<file path="src/rtl/muldiv_unit.sv">
// muldiv_unit: iterative multiply/divide unit holding the architectural HI/LO
// registers of the MIPS datapath.
//
// Ports:
//   clock    - single clock, all state changes on the rising edge
//   reset    - synchronous, active-high; aborts any operation, clears HI/LO
//   start    - request; op/rs_data/rt_data are sampled on the same edge
//   op       - 0=MULT 1=MULTU 2=DIV 3=DIVU 4=MTHI 5=MTLO, 6/7 ignored
//   rs_data  - multiplicand / dividend / MTHI-MTLO source
//   rt_data  - multiplier / divisor
//   hi, lo   - architectural HI and LO registers
//   busy     - high while an operation is iterating or being sign-fixed
//   done     - one-cycle pulse when hi/lo carry a freshly finished result
//
// Operations move through IDLE -> RUN (WIDTH iterations) -> FIX -> DONE.
// Signed operands are reduced to magnitudes at capture and the signs are
// reapplied in FIX, so the RUN datapath is purely unsigned.
module muldiv_unit #(
    parameter int WIDTH = 32
) (
    input  logic             clock,
    input  logic             reset,
    input  logic             start,
    input  logic [2:0]       op,
    input  logic [WIDTH-1:0] rs_data,
    input  logic [WIDTH-1:0] rt_data,
    output logic [WIDTH-1:0] hi,
    output logic [WIDTH-1:0] lo,
    output logic             busy,
    output logic             done
);

    localparam int CW = $clog2(WIDTH) + 1;

    typedef enum logic [1:0] {IDLE, RUN, FIX, DONE} state_t;

    state_t             state_q, state_d;
    logic [CW-1:0]      cnt_q, cnt_d;
    logic [2*WIDTH-1:0] acc_q, acc_d;
    logic [WIDTH-1:0]   opb_q, opb_d;
    logic [WIDTH-1:0]   hi_q, hi_d;
    logic [WIDTH-1:0]   lo_q, lo_d;
    logic               is_div_q, is_div_d;
    logic               sign_p_q, sign_p_d;
    logic               sign_r_q, sign_r_d;

    // Operand preparation. A signed divide by zero is captured raw with no
    // signs, so the unsigned restoring loop naturally yields an all-ones
    // quotient and the untouched dividend as remainder.
    logic             op_is_div, op_signed, div_zero, use_sign;
    logic             rs_neg, rt_neg;
    logic [WIDTH-1:0] rs_mag, rt_mag;

    always_comb begin
        op_is_div = (op == 3'd2) || (op == 3'd3);
        op_signed = (op == 3'd0) || (op == 3'd2);
        div_zero  = op_is_div && (rt_data == '0);
        use_sign  = op_signed && !div_zero;
        rs_neg    = use_sign && rs_data[WIDTH-1];
        rt_neg    = use_sign && rt_data[WIDTH-1];
        rs_mag    = rs_neg ? -rs_data : rs_data;
        rt_mag    = rt_neg ? -rt_data : rt_data;
    end

    // One iteration of each algorithm. Multiply keeps {partial, multiplier}
    // in acc and shifts right; divide keeps {remainder, dividend/quotient}
    // and shifts left, shifting quotient bits in at the bottom.
    logic [WIDTH:0]     mul_sum;
    logic [WIDTH:0]     div_cand;
    logic [WIDTH-1:0]   div_sub;
    logic               div_ge;
    logic [2*WIDTH-1:0] mul_step, div_step;

    always_comb begin
        mul_sum  = {1'b0, acc_q[2*WIDTH-1:WIDTH]} + {1'b0, (acc_q[0] ? opb_q : {WIDTH{1'b0}})};
        mul_step = {mul_sum, acc_q[WIDTH-1:1]};
        div_cand = {acc_q[2*WIDTH-1:WIDTH], acc_q[WIDTH-1]};
        div_ge   = div_cand >= {1'b0, opb_q};
        div_sub  = div_cand[WIDTH-1:0] - opb_q;
        div_step = {(div_ge ? div_sub : div_cand[WIDTH-1:0]), acc_q[WIDTH-2:0], div_ge};
    end

    // Sign restoration applied in FIX.
    logic [2*WIDTH-1:0] prod_fix;
    logic [WIDTH-1:0]   quo_raw, rem_raw, quo_fix, rem_fix;

    always_comb begin
        prod_fix = sign_p_q ? -acc_q : acc_q;
        quo_raw  = acc_q[WIDTH-1:0];
        rem_raw  = acc_q[2*WIDTH-1:WIDTH];
        quo_fix  = sign_p_q ? -quo_raw : quo_raw;
        rem_fix  = sign_r_q ? -rem_raw : rem_raw;
    end

    // Next-state logic. HI/LO change only on MTHI/MTLO or on the FIX->DONE
    // edge, so they hold their old value for the whole of RUN and FIX.
    always_comb begin
        state_d  = state_q;
        cnt_d    = cnt_q;
        acc_d    = acc_q;
        opb_d    = opb_q;
        hi_d     = hi_q;
        lo_d     = lo_q;
        is_div_d = is_div_q;
        sign_p_d = sign_p_q;
        sign_r_d = sign_r_q;

        case (state_q)
            IDLE, DONE: begin
                state_d = IDLE;
                if (start) begin
                    if (op <= 3'd3) begin
                        state_d  = RUN;
                        cnt_d    = '0;
                        is_div_d = op_is_div;
                        sign_p_d = rs_neg ^ rt_neg;
                        sign_r_d = rs_neg;
                        if (op_is_div) begin
                            acc_d = {{WIDTH{1'b0}}, rs_mag};
                            opb_d = rt_mag;
                        end else begin
                            acc_d = {{WIDTH{1'b0}}, rt_mag};
                            opb_d = rs_mag;
                        end
                    end else if (op == 3'd4) begin
                        hi_d = rs_data;
                    end else if (op == 3'd5) begin
                        lo_d = rs_data;
                    end
                end
            end
            RUN: begin
                acc_d = is_div_q ? div_step : mul_step;
                cnt_d = cnt_q + 1'b1;
                if (cnt_q == CW'(WIDTH - 1)) begin
                    state_d = FIX;
                end
            end
            FIX: begin
                state_d = DONE;
                if (is_div_q) begin
                    hi_d = rem_fix;
                    lo_d = quo_fix;
                end else begin
                    hi_d = prod_fix[2*WIDTH-1:WIDTH];
                    lo_d = prod_fix[WIDTH-1:0];
                end
            end
            default: state_d = IDLE;
        endcase
    end

    // State register; reset discards any partial result.
    always_ff @(posedge clock) begin
        if (reset) begin
            state_q  <= IDLE;
            cnt_q    <= '0;
            acc_q    <= '0;
            opb_q    <= '0;
            hi_q     <= '0;
            lo_q     <= '0;
            is_div_q <= 1'b0;
            sign_p_q <= 1'b0;
            sign_r_q <= 1'b0;
        end else begin
            state_q  <= state_d;
            cnt_q    <= cnt_d;
            acc_q    <= acc_d;
            opb_q    <= opb_d;
            hi_q     <= hi_d;
            lo_q     <= lo_d;
            is_div_q <= is_div_d;
            sign_p_q <= sign_p_d;
            sign_r_q <= sign_r_d;
        end
    end

    assign hi   = hi_q;
    assign lo   = lo_q;
    assign busy = (state_q == RUN) || (state_q == FIX);
    assign done = (state_q == DONE);

endmodule

</file>
<file path="config.mk">
export PLATFORM = asap7
export DESIGN_NAME = muldiv_unit
export DESIGN_NICKNAME = d
export VERILOG_FILES = /design/src/rtl/muldiv_unit.sv
export SDC_FILE = /design/constraint.sdc
export NUM_CORES = 1
export LEC_CHECK = 0
export ABC_CLOCK_PERIOD_IN_PS = 460
export BUFFER_PORTS_ARGS = -buffer_cell BUFx2_ASAP7_75t_R
export CAP_MARGIN = 0
export CORE_MARGIN = 1
export CORE_UTILIZATION = 63
export CORNER = BC
export CTS_CLUSTER_DIAMETER = 40
export DETAILED_ROUTE_END_ITERATION = 10
export GPL_TIMING_DRIVEN = 1
export PLACE_DENSITY = 0.83
export SYNTH_ARGS = -nofsm -noshare
export SYNTH_HDL_FRONTEND = slang
export SYNTH_SLANG_ARGS = --single-unit
</file>
<file path="constraint.sdc">
# times in ps, capacitances in fF
create_clock -name clock -period 460 [get_ports clock]
set_input_delay 69 -clock clock [delete_from_list [all_inputs] [get_ports clock]]
set_output_delay 69 -clock clock [all_outputs]
set_load 2 [all_outputs]
</file>
Word level (Yosys, flattened, before mapping)
Cells that the tools add are included.
W data, S select, Z words.
- add/sub/neg operators: 8
- magnitude comparators: 2
- eq/ne operators: 15
- muxes and demuxes: 31
- bitwise logic cells: 1
- reductions and logical operators: 18
- operators with widths (kind ; number):
    $mux W32 ; 17
    $mux W64 ; 4
    $neg A32 Y32 ; 4
    $pmux W32 S2 ; 2
    $pmux W64 S2 ; 1
    $neg A64 Y64 ; 1
    $add A32 B32 Y33 ; 1
    $ge A33 B32 Y1 ; 1
    $logic_not A32 Y1 ; 1
    $sub A32 B32 Y32 ; 1
    $ne A2 B2 Y1 const B ; 7
    $mux W6 ; 2
    $pmux W6 S2 ; 1
    $add A6 B1 Y6 const B ; 1
    $eq A3 B2 Y1 const B ; 2
    $eq A3 B3 Y1 const B ; 2
    $eq A6 B5 Y1 const B ; 1
    $pmux W2 S3 ; 1
    $reduce_and A3 Y1 ; 2
    $reduce_and A5 Y1 ; 1
    $eq A2 B2 Y1 const B ; 2
    $logic_and A1 B1 Y1 ; 4
    $reduce_and A4 Y1 ; 1
    $reduce_bool A2 Y1 ; 2
    other kinds (10) ; 13
- flip-flop bits (word level): 171
- output and inout bits: 66

Logic depth before layout (Yosys ltp)
Gate-level depths: netlist of the first run.
- depth after elaboration: 11
- depth in mapped cells: 16
- gate-level depth less buffers: 12

Worst setup path after synthesis of the first run
Ideal clock, no wire load.
- path kind: reg2reg
- start: register acc_q[0]
- end: register acc_q[57]
- library setup time: 15.4 ps
- arrival time: 406.6 ps
- slack: 38.0 ps
- stages on the path, launching flop included: 17
- path through: DFFHQNx1 -> BUFx2 -> BUFx2 -> BUFx2 -> BUFx2 -> BUFx2 -> OR2x2 -> FAx1 -> OA211x2 -> OR4x1 -> AO31x2 -> AO31x2 -> AO21x1 -> AO21x1 -> XOR2x2 -> AO221x1 -> AO32x1
- word-level cells in the longest chain between the ends: 4
- RTL lines (item ; RTL line ; source):
    start, declared ; 39 ; logic [2*WIDTH-1:0] acc_q, acc_d;
    start signal, assigned ; 158 ; acc_q <= '0;
    start signal, assigned ; 168 ; acc_q <= acc_d;
    $mux W32 ; 75 ; mul_sum = {1'b0, acc_q[2*WIDTH-1:WIDTH]} + {1'b0, (acc_q[0] ? opb_q : {WIDTH{1'b0}})};
    $add A32 B32 Y33 ; 75 ;
    $mux W64 ; 133 ; acc_d = is_div_q ? div_step : mul_step;
    $pmux W64 S2 ; 108 ; case (state_q)
No other way between the ends.
A chain may end at the register's enable or synchronous reset.

Worst setup path in the final report of the first run
- start: register acc_q[33]
- end: register acc_q[45]
- word-level cells in the longest chain between the ends: 4
- elaborated cells between the ends (all ways): 6
- classes of those cells: 2 x add/sub; 1 x order compare; 3 x mux
- RTL lines (item ; RTL line ; source):
    $sub A32 B32 Y32 or $ge A33 B32 Y1 (tied branches) ; 79, 78 ;
    $mux W32 ; 80 ; div_step = {(div_ge ? div_sub : div_cand[WIDTH-1:0]), acc_q[WIDTH-2:0], div_ge};
    $mux W64 * ; 133 ;
    $pmux W64 S2 * ; 108 ;
Every way passes the cells marked *; elsewhere a longest branch is shown, timed or not.

==> results of run 1 <==
## state kept, by name, indices dropped and copies added, names as in the netlist
signal / flops
acc_q: 64
cnt_q: 6
hi: 32
is_div_q: 1
lo: 32
opb_q: 32
sign_p_q: 1
sign_r_q: 1
state_q: 2
## per-stage QoR
| stage | worst slack, ps | power [mW] | hold slack (ps) |
|---|---|---|---|
| 6_report | 72.4 | 2.42 | 29.4 |
| 3_5_place_dp | 46.1 | 1.89 | 48.4 |
| 2_1_floorplan | 38.0 | 1.72 | 46.3 |
| 5_1_grt | 68.2 | 2.45 | 26.8 |
| 4_1_cts | 87.7 | 2.39 | 25.6 |
| 3_3_place_gp | 49.7 | 1.88 | 47.9 |
## worst max-delay path, stage by stage (launching register included)
cell	delay, ps
DFFHQNx1	72
INVx1	29
OA222x2	34
OA31x2	21
OA211x2	23
OR2x2	21
AO221x1	31
AOI21x1	36
BUFx6f	26
BUFx6f	22
AND2x2	18
OR3x1	11
AO32x1	18
## layout make-up
class | count | area (sq um) | area share
tap | 154 | 4.49 | 0.0156
clock buffer | 18 | 3.60 | 0.0125
inverter | 144 | 6.30 | 0.0219
clock inverter | 14 | 2.30 | 0.00801
sequential | 171 | 49.9 | 0.173
multi-input combinational | 1809 | 206 | 0.715
timing repair buffer | 195 | 15.5 | 0.0539
## power breakdown
| part | leakage (nW) | internal, mW | switching, mW |
|---|---|---|---|
| clock | 4.70 | 0.246 | 0.268 |
| sequential | 28.1 | 0.655 | 0.0861 |
| combinational | 179 | 0.582 | 0.577 |
## worst max-delay path by stage
stage                     cells past startpoint       start         to
after floorplan                              16    acc_q[0]  acc_q[57]
after global placement                       11  rt_data[3]  opb_q[13]
after detailed placement                     11  rt_data[3]  opb_q[13]
after CTS                                    12   acc_q[33]  acc_q[45]
after global routing                         12   acc_q[43]  acc_q[45]
final                                        12   acc_q[33]  acc_q[45]
## cells by family after synthesis
| kind of cell | share of synthesized area |
|---|---|
| flops | 0.181 |
| compound gates | 0.324 |
| fa+ha+maj | 0.0167 |
| buf+inv | 0.0748 |
| simple gates | 0.256 |
| xor+xnor | 0.148 |
## metal layers
layer,global-route usage,vias up
M1,-,8314
M2,0.391,12700
M3,0.353,2289
M4,0.0701,290
M5,0.0417,18
M6,0,0
M7,0,-
## cells in the mapped netlist (2+ instances only)
master	instances
OR3x1	70
OAI21x1	44
AO22x1	17
FAx1	2
NAND3x1	3
MAJx2	32
BUFx2	197
OR5x1	13
OR3x4	4
AOI22x1	2
AO21x1	192
AOI211x1	69
AO221x1	18
NAND2x1	140
NOR2x1	118
AO31x2	3
AND3x1	86
AO222x2	9
OAI22x1	25
INVx1	144
DFFHQNx1	171
AND4x1	29
OR2x2	65
AOI21x1	23
OA31x2	13
OA221x2	4
AO32x1	57
OA222x2	26
OA21x2	122
OA211x2	103
AO211x2	2
NOR3x1	2
AND5x1	21
OR4x1	23
OA22x2	9
XNOR2x1	3
XOR2x2	48
AND2x2	202
XNOR2x2	204
==> flow_metrics.py, run 1 <==
metrics = {
    "synth": {
        "synth-seq-cells": 171,
        "avgSynthCellArea_sq_um": 0.119,
        "syn-num-nets": 2393,
        "synth_flop_cell": "DFFHQNx1",
        "async_reset_ff_frac": 0,
        "synth_top_area_share": 0.181,
        "netlist_instances": 2321,
        "synth_area_leaders": "DFFHQNx1 18%, XNOR2x2 12%, AND2x2 6.4%",
        "yosys_warnings": 1,
        "syn-cell-area_sq_um": 276,
        "yosysSeqAreaShare": 0.181,
        "netlist.top_cell.by_area": "DFFHQNx1",
        "yosysUniqueCellTypes": 45,
    },
    "cells_and_area": {
        "fin_nets": 2410,
        "layout.cells.non_filler": 2505,
        "layout_commonest_cell": "XNOR2x2",
        "fin_area_sq_um": 288,
        "drive_gt1_frac": 0.459,
        "final_cell_mix": "204 x XNOR2x2, 202 x AND2x2, 192 x AO21x1, 169 x DFFHQNx1, 144 x INVx1",
        "nFillCells": 2219,
        "syn_to_final_growth_pct": 4.19,
        "fin_util": 0.662,
        "diodes": 0,
    },
    "clock_network": {
        "cts.clk_slew.worst_paths_ps": 15,
        "cts_resized": 0,
        "cts_buffers": 17,
        "cts_tree": "done",
        "clk_path_buf_depth": 2,
        "cts_setup_buffers": 0,
        "clkSinkCount": 171,
        "htree_levels": 4,
        "cts_hold_buffers": 0,
        "clock-root-buffer": "BUFx4",
        "clk_latency_ps": 67,
    },
    "place": {
        "place_inst": 2473,
        "dp_hpwl_mm": 6.14,
        "placed_area_sq_um": 282,
        "portBuffers": 135,
        "place_congestion": 0.650,
    },
    "route": {
        "drt-total-wl_mm": 7.97,
        "m4_length_mm": 1.39,
        "viasPerCell": 9.43,
        "wl_per_cell_microns": 3.18,
        "drt_first_iter_violations": 657,
        "drc": 0,
        "vias": 23600,
        "wl_m3_mm": 3.81,
        "wl_m2_mm": 2.48,
        "dr.max_layer_used": "M6",
        "dr.pass1.iters": 4,
        "ant_nets": 0,
    },
    "hold_path": {
        "hp-start": "rs_data[29]",
        "worstHoldEndpoint": "acc_q[29]",
        "holdPathStages": 3,
        "hold_path_class": "input port to register",
    },
    "sta": {
        "fin_crit_sh": 0.843,
        "rsz0062_at_grt": "false",
        "worst_pin_slew_ps": 209,
        "max_freq_mhz": 2580,
        "drv_slew": 0,
        "skew_ps": 5.17,
        "slew_headroom": 0.346,
        "finalSetupTns_ps": 0,
        "final_hold_viol_count": 0,
        "finalSetupViolCount": 0,
        "period_needed_ps": 388,
    },
    "job": {
        "cap_violations": 0,
    },
    "global_routing": {
        "grt_max_degree": 61,
        "grt_pass1_vias": 20600,
        "grt_first_pass_wirelength_mm": 11.6,
        "globalRouteOverflowTotal": 0,
        "grt_usage": 0.176,
    },
    "setup_path": {
        "r2r_setup_slack_ps": 72,
        "critical_path_class": "register to register",
        "r2r-start": "acc_q[33]",
        "cp_max_fo": 17,
        "worstPathRequired_ps": 516,
        "end_kind": "register",
        "ff2ff_path_depth": 12,
        "cp.arrival_ps": 444,
        "cp-start-kind": "register",
        "r2r_end": "acc_q[45]",
    },
    "floorplan": {
        "dieWidth_microns": 22.9,
        "die-area_sq_um": 526,
        "initial_utilization": 0.635,
        "fp.dieH_microns": 22.9,
        "fp-row-count": 77,
        "ios": 136,
        "core_sq_um": 434,
    },
    "pwr": {
        "vdd_drop_max_mv": 6.01,
        "p_leak_nw": 212,
        "powerDensity_mw_per_mm2": 8400,
    },
    "run_status": {
        "status": "completed",
    },
}
Power figures use the tool's default switching activity.
==> run 2: changes to the inputs <==
ABC_AREA = 1   (was default)
ABC_CLOCK_PERIOD_IN_PS = 340   (was 460)
CORE_UTILIZATION = 57   (was 63)
PLACE_DENSITY = 0.79   (was 0.83)
clock period = 340 ps   (was 460 ps; I/O delays follow)
==> run 2 against run 1 <==
First-iteration DRC count decreased by 29%; clock power grew 85%; hold slack got worse by 18 ps; wire length rose by 17%; combinational power grew 43%; register-to-register slack worse by 60 ps; sequential power is 19% higher; critical path depth grew 3; synthesized cell count grew 24%; global-route usage fell by 0.41 points; total power up 45%; critical path type unchanged; critical endpoint is now acc_q[57]; largest cell class unchanged; highest routed layer is now M7.
==> flow_metrics.py, run 2 <==
metrics = {
    "run_status": {
        "status": "completed",
    },
    "clock_network": {
        "cts_tree": "done",
        "cts_setup_buffers": 0,
        "cts_buffers": 17,
        "clk_path_buf_depth": 2,
        "cts.clk_slew.worst_paths_ps": 13,
        "clk_latency_ps": 68,
        "cts_hold_buffers": 0,
        "clkSinkCount": 171,
        "htree_levels": 4,
        "clock-root-buffer": "BUFx8",
    },
    "floorplan": {
        "core_sq_um": 545,
        "dieWidth_microns": 25.6,
        "ios": 136,
        "die-area_sq_um": 653,
        "initial_utilization": 0.580,
        "fp-row-count": 86,
        "fp.dieH_microns": 25.6,
    },
    "synth": {
        "synth_flop_cell": "DFFHQNx1",
        "synth_area_leaders": "DFFHQNx1 16%, AOI21x1 13%, OAI21x1 9.8%",
        "synth_top_area_share": 0.158,
        "async_reset_ff_frac": 0,
        "syn-cell-area_sq_um": 316,
        "netlist_instances": 2886,
        "synth.top_cells.by_count": "385 x INVx1, 345 x AOI21x1, 335 x NAND2x1, 296 x NOR2x1, 267 x OAI21x1",
        "synth-seq-cells": 171,
        "syn-num-nets": 2958,
        "yosysSeqAreaShare": 0.158,
        "avgSynthCellArea_sq_um": 0.110,
        "yosysUniqueCellTypes": 41,
        "netlist.top_cell.by_area": "DFFHQNx1",
        "yosys_warnings": 1,
        "synthMostInstantiatedCell": "INVx1",
    },
    "cells_and_area": {
        "final_cell_mix": "383 x INVx1, 345 x AOI21x1, 335 x NAND2x1, 295 x NOR2x1, 267 x OAI21x1",
        "fin_nets": 3080,
        "largest_reg_flops": 64,
        "layout_commonest_cell": "INVx1",
        "fin_util": 0.621,
        "drive_gt1_frac": 0.270,
        "layout.cells.non_filler": 3193,
        "diodes": 0,
        "top_register": "acc_q",
        "syn_to_final_growth_pct": 7.09,
    },
    "sta": {
        "fin_crit_sh": 0.964,
        "finalSetupViolCount": 0,
        "drv_slew": 0,
        "max_freq_mhz": 3050,
        "worst_pin_slew_ps": 220,
        "slew_headroom": 0.313,
        "setup_slack_ps": 12.1,
        "period_needed_ps": 328,
        "skew_ps": 11.6,
        "final_hold_viol_count": 0,
        "finalSetupTns_ps": 0,
        "rsz0062_at_grt": "false",
    },
    "route": {
        "dr.pass1.iters": 6,
        "m4_length_mm": 1.50,
        "drc": 0,
        "viasPerCell": 8.45,
        "dr.max_layer_used": "M7",
        "ant_nets": 0,
        "wl_per_cell_microns": 2.92,
        "vias": 27000,
        "drt-total-wl_mm": 9.33,
        "drt_first_iter_violations": 469,
        "wl_m3_mm": 4.48,
        "wl_m2_mm": 2.89,
    },
    "pwr": {
        "power_frac_comb": 0.474,
        "p_leak_nw": 241,
        "powerDensity_mw_per_mm2": 10300,
        "switchingPower_mw": 1.51,
        "seqPwrFrac": 0.252,
        "switching_share": 0.433,
        "pwr-share-clk": 0.273,
        "vdd_drop_max_mv": 5.52,
        "intPower_mw": 1.98,
    },
    "hold_path": {
        "hold_path_class": "input port to register",
        "holdPathStages": 2,
    },
    "global_routing": {
        "grt_first_pass_wirelength_mm": 13.7,
        "grt_pass1_vias": 24000,
        "grt_max_degree": 63,
        "grt_usage": 0.171,
        "globalRouteOverflowTotal": 0,
    },
    "place": {
        "place_inst": 3161,
        "post-place-ws_ps": 25.6,
        "place_congestion": 0.705,
        "portBuffers": 135,
        "dp_hpwl_mm": 7.78,
    },
    "setup_path": {
        "critical_path_class": "register to register",
        "cp-start-kind": "register",
        "critPathMostFrequentCell": "AOI21x1",
        "end_kind": "register",
        "worstPathRequired_ps": 386,
        "crit_chain": "BUFx6f > INVx2 > BUFx3 > AND3x1 > NOR2x1 > NAND2x1 > NOR2x1 > AND2x2 > NAND2x1 > AOI21x1 > INVx1 > NAND3x1 > AOI21x1 > OAI21x1 > AOI21x1",
        "critPathSlowestCell": "DFFHQNx2",
        "cp.arrival_ps": 373,
        "ff2ff_path_depth": 15,
        "cp_max_fo": 17,
        "cp_slowest_stage_delay_ps": 53,
    },
    "job": {
        "cap_violations": 0,
    },
}
-- run 2: path summary, 6_finish.rpt --
check	start	end	slack [ps]
worst min register to register	cnt_q[5]	cnt_q[5]	41
worst max-delay path	acc_q[0]	acc_q[57]	12
worst min-delay path	reset	acc_q[3]	12
worst max register to register	acc_q[0]	acc_q[57]	12
-- run 2: kinds of logic (layout without fill, tap and decap cells) --
| group | Yosys count | after routing | share of synthesized area |
|---|---|---|---|
| AO/OA/AOI/OAI | 1030 | 1030 | 0.372 |
| XOR/XNOR | 170 | 170 | 0.0862 |
| adder cells (fa/ha/maj) | 3 | 3 | 0.00171 |
| buffers and inverters | 552 | 687 | 0.0993 |
| flip-flops | 171 | 171 | 0.158 |
| AND/OR/NAND/NOR | 960 | 960 | 0.283 |
-- run 2: metal layers --
| layer | up-vias | global-route usage |
|---|---|---|
| M6 | 2 | 0 |
| M5 | 10 | 0.0498 |
| M2 | 14400 | 0.369 |
| M1 | 9749 | - |
| M4 | 364 | 0.0701 |
| M7 | - | 0.00103 |
| M3 | 2479 | 0.345 |
-- run 2: area by class of cell --
class / instances / area (sq um)
sequential: 171 / 49.9
inverter: 399 / 17.7
clock buffer: 19 / 5.86
tap: 172 / 5.02
clock inverter: 13 / 3.65
fill: 2731 / 207
timing repair buffer: 256 / 21.5
multi-input combinational: 2163 / 235
-- run 2: power groups by stage --
stage	Clock [mW]	Combinational (mW)	Sequential, mW
2_1_floorplan	0	1.40	0.894
3_3_place_gp	0	1.60	0.904
4_1_cts	0.948	1.62	0.881
6_report	0.955	1.66	0.882
5_1_grt	0.976	1.69	0.882
3_5_place_dp	0	1.62	0.905
-- run 2: what timing repair did --
| item | in CTS | in global routing |
|---|---|---|
| setup endpoints to repair | 0 | 1 |
| endpoints found under the hold margin | 0 | 0 |
| gates resized for setup | 0 | 1 |
-- run 2: critical path: cells and delay by family, from the launching register on --
kind | cells | cell delay (ps)
flip-flops | 1 | 53
AND/OR/NAND/NOR | 7 | 128
buffers and inverters | 4 | 67
AO/OA/AOI/OAI | 4 | 49
-- run 2: per-stage QoR --
stage / power, mW / area, sq um / hold WS (ps)
after floorplan: 2.29 / 316 / 39.2
after CTS: 3.45 / 339 / 12.0
after global placement: 2.51 / 329 / 40.3
final: 3.50 / 339 / 11.6
after global routing: 3.55 / 339 / 12.1
after detailed placement: 2.52 / 329 / 40.7
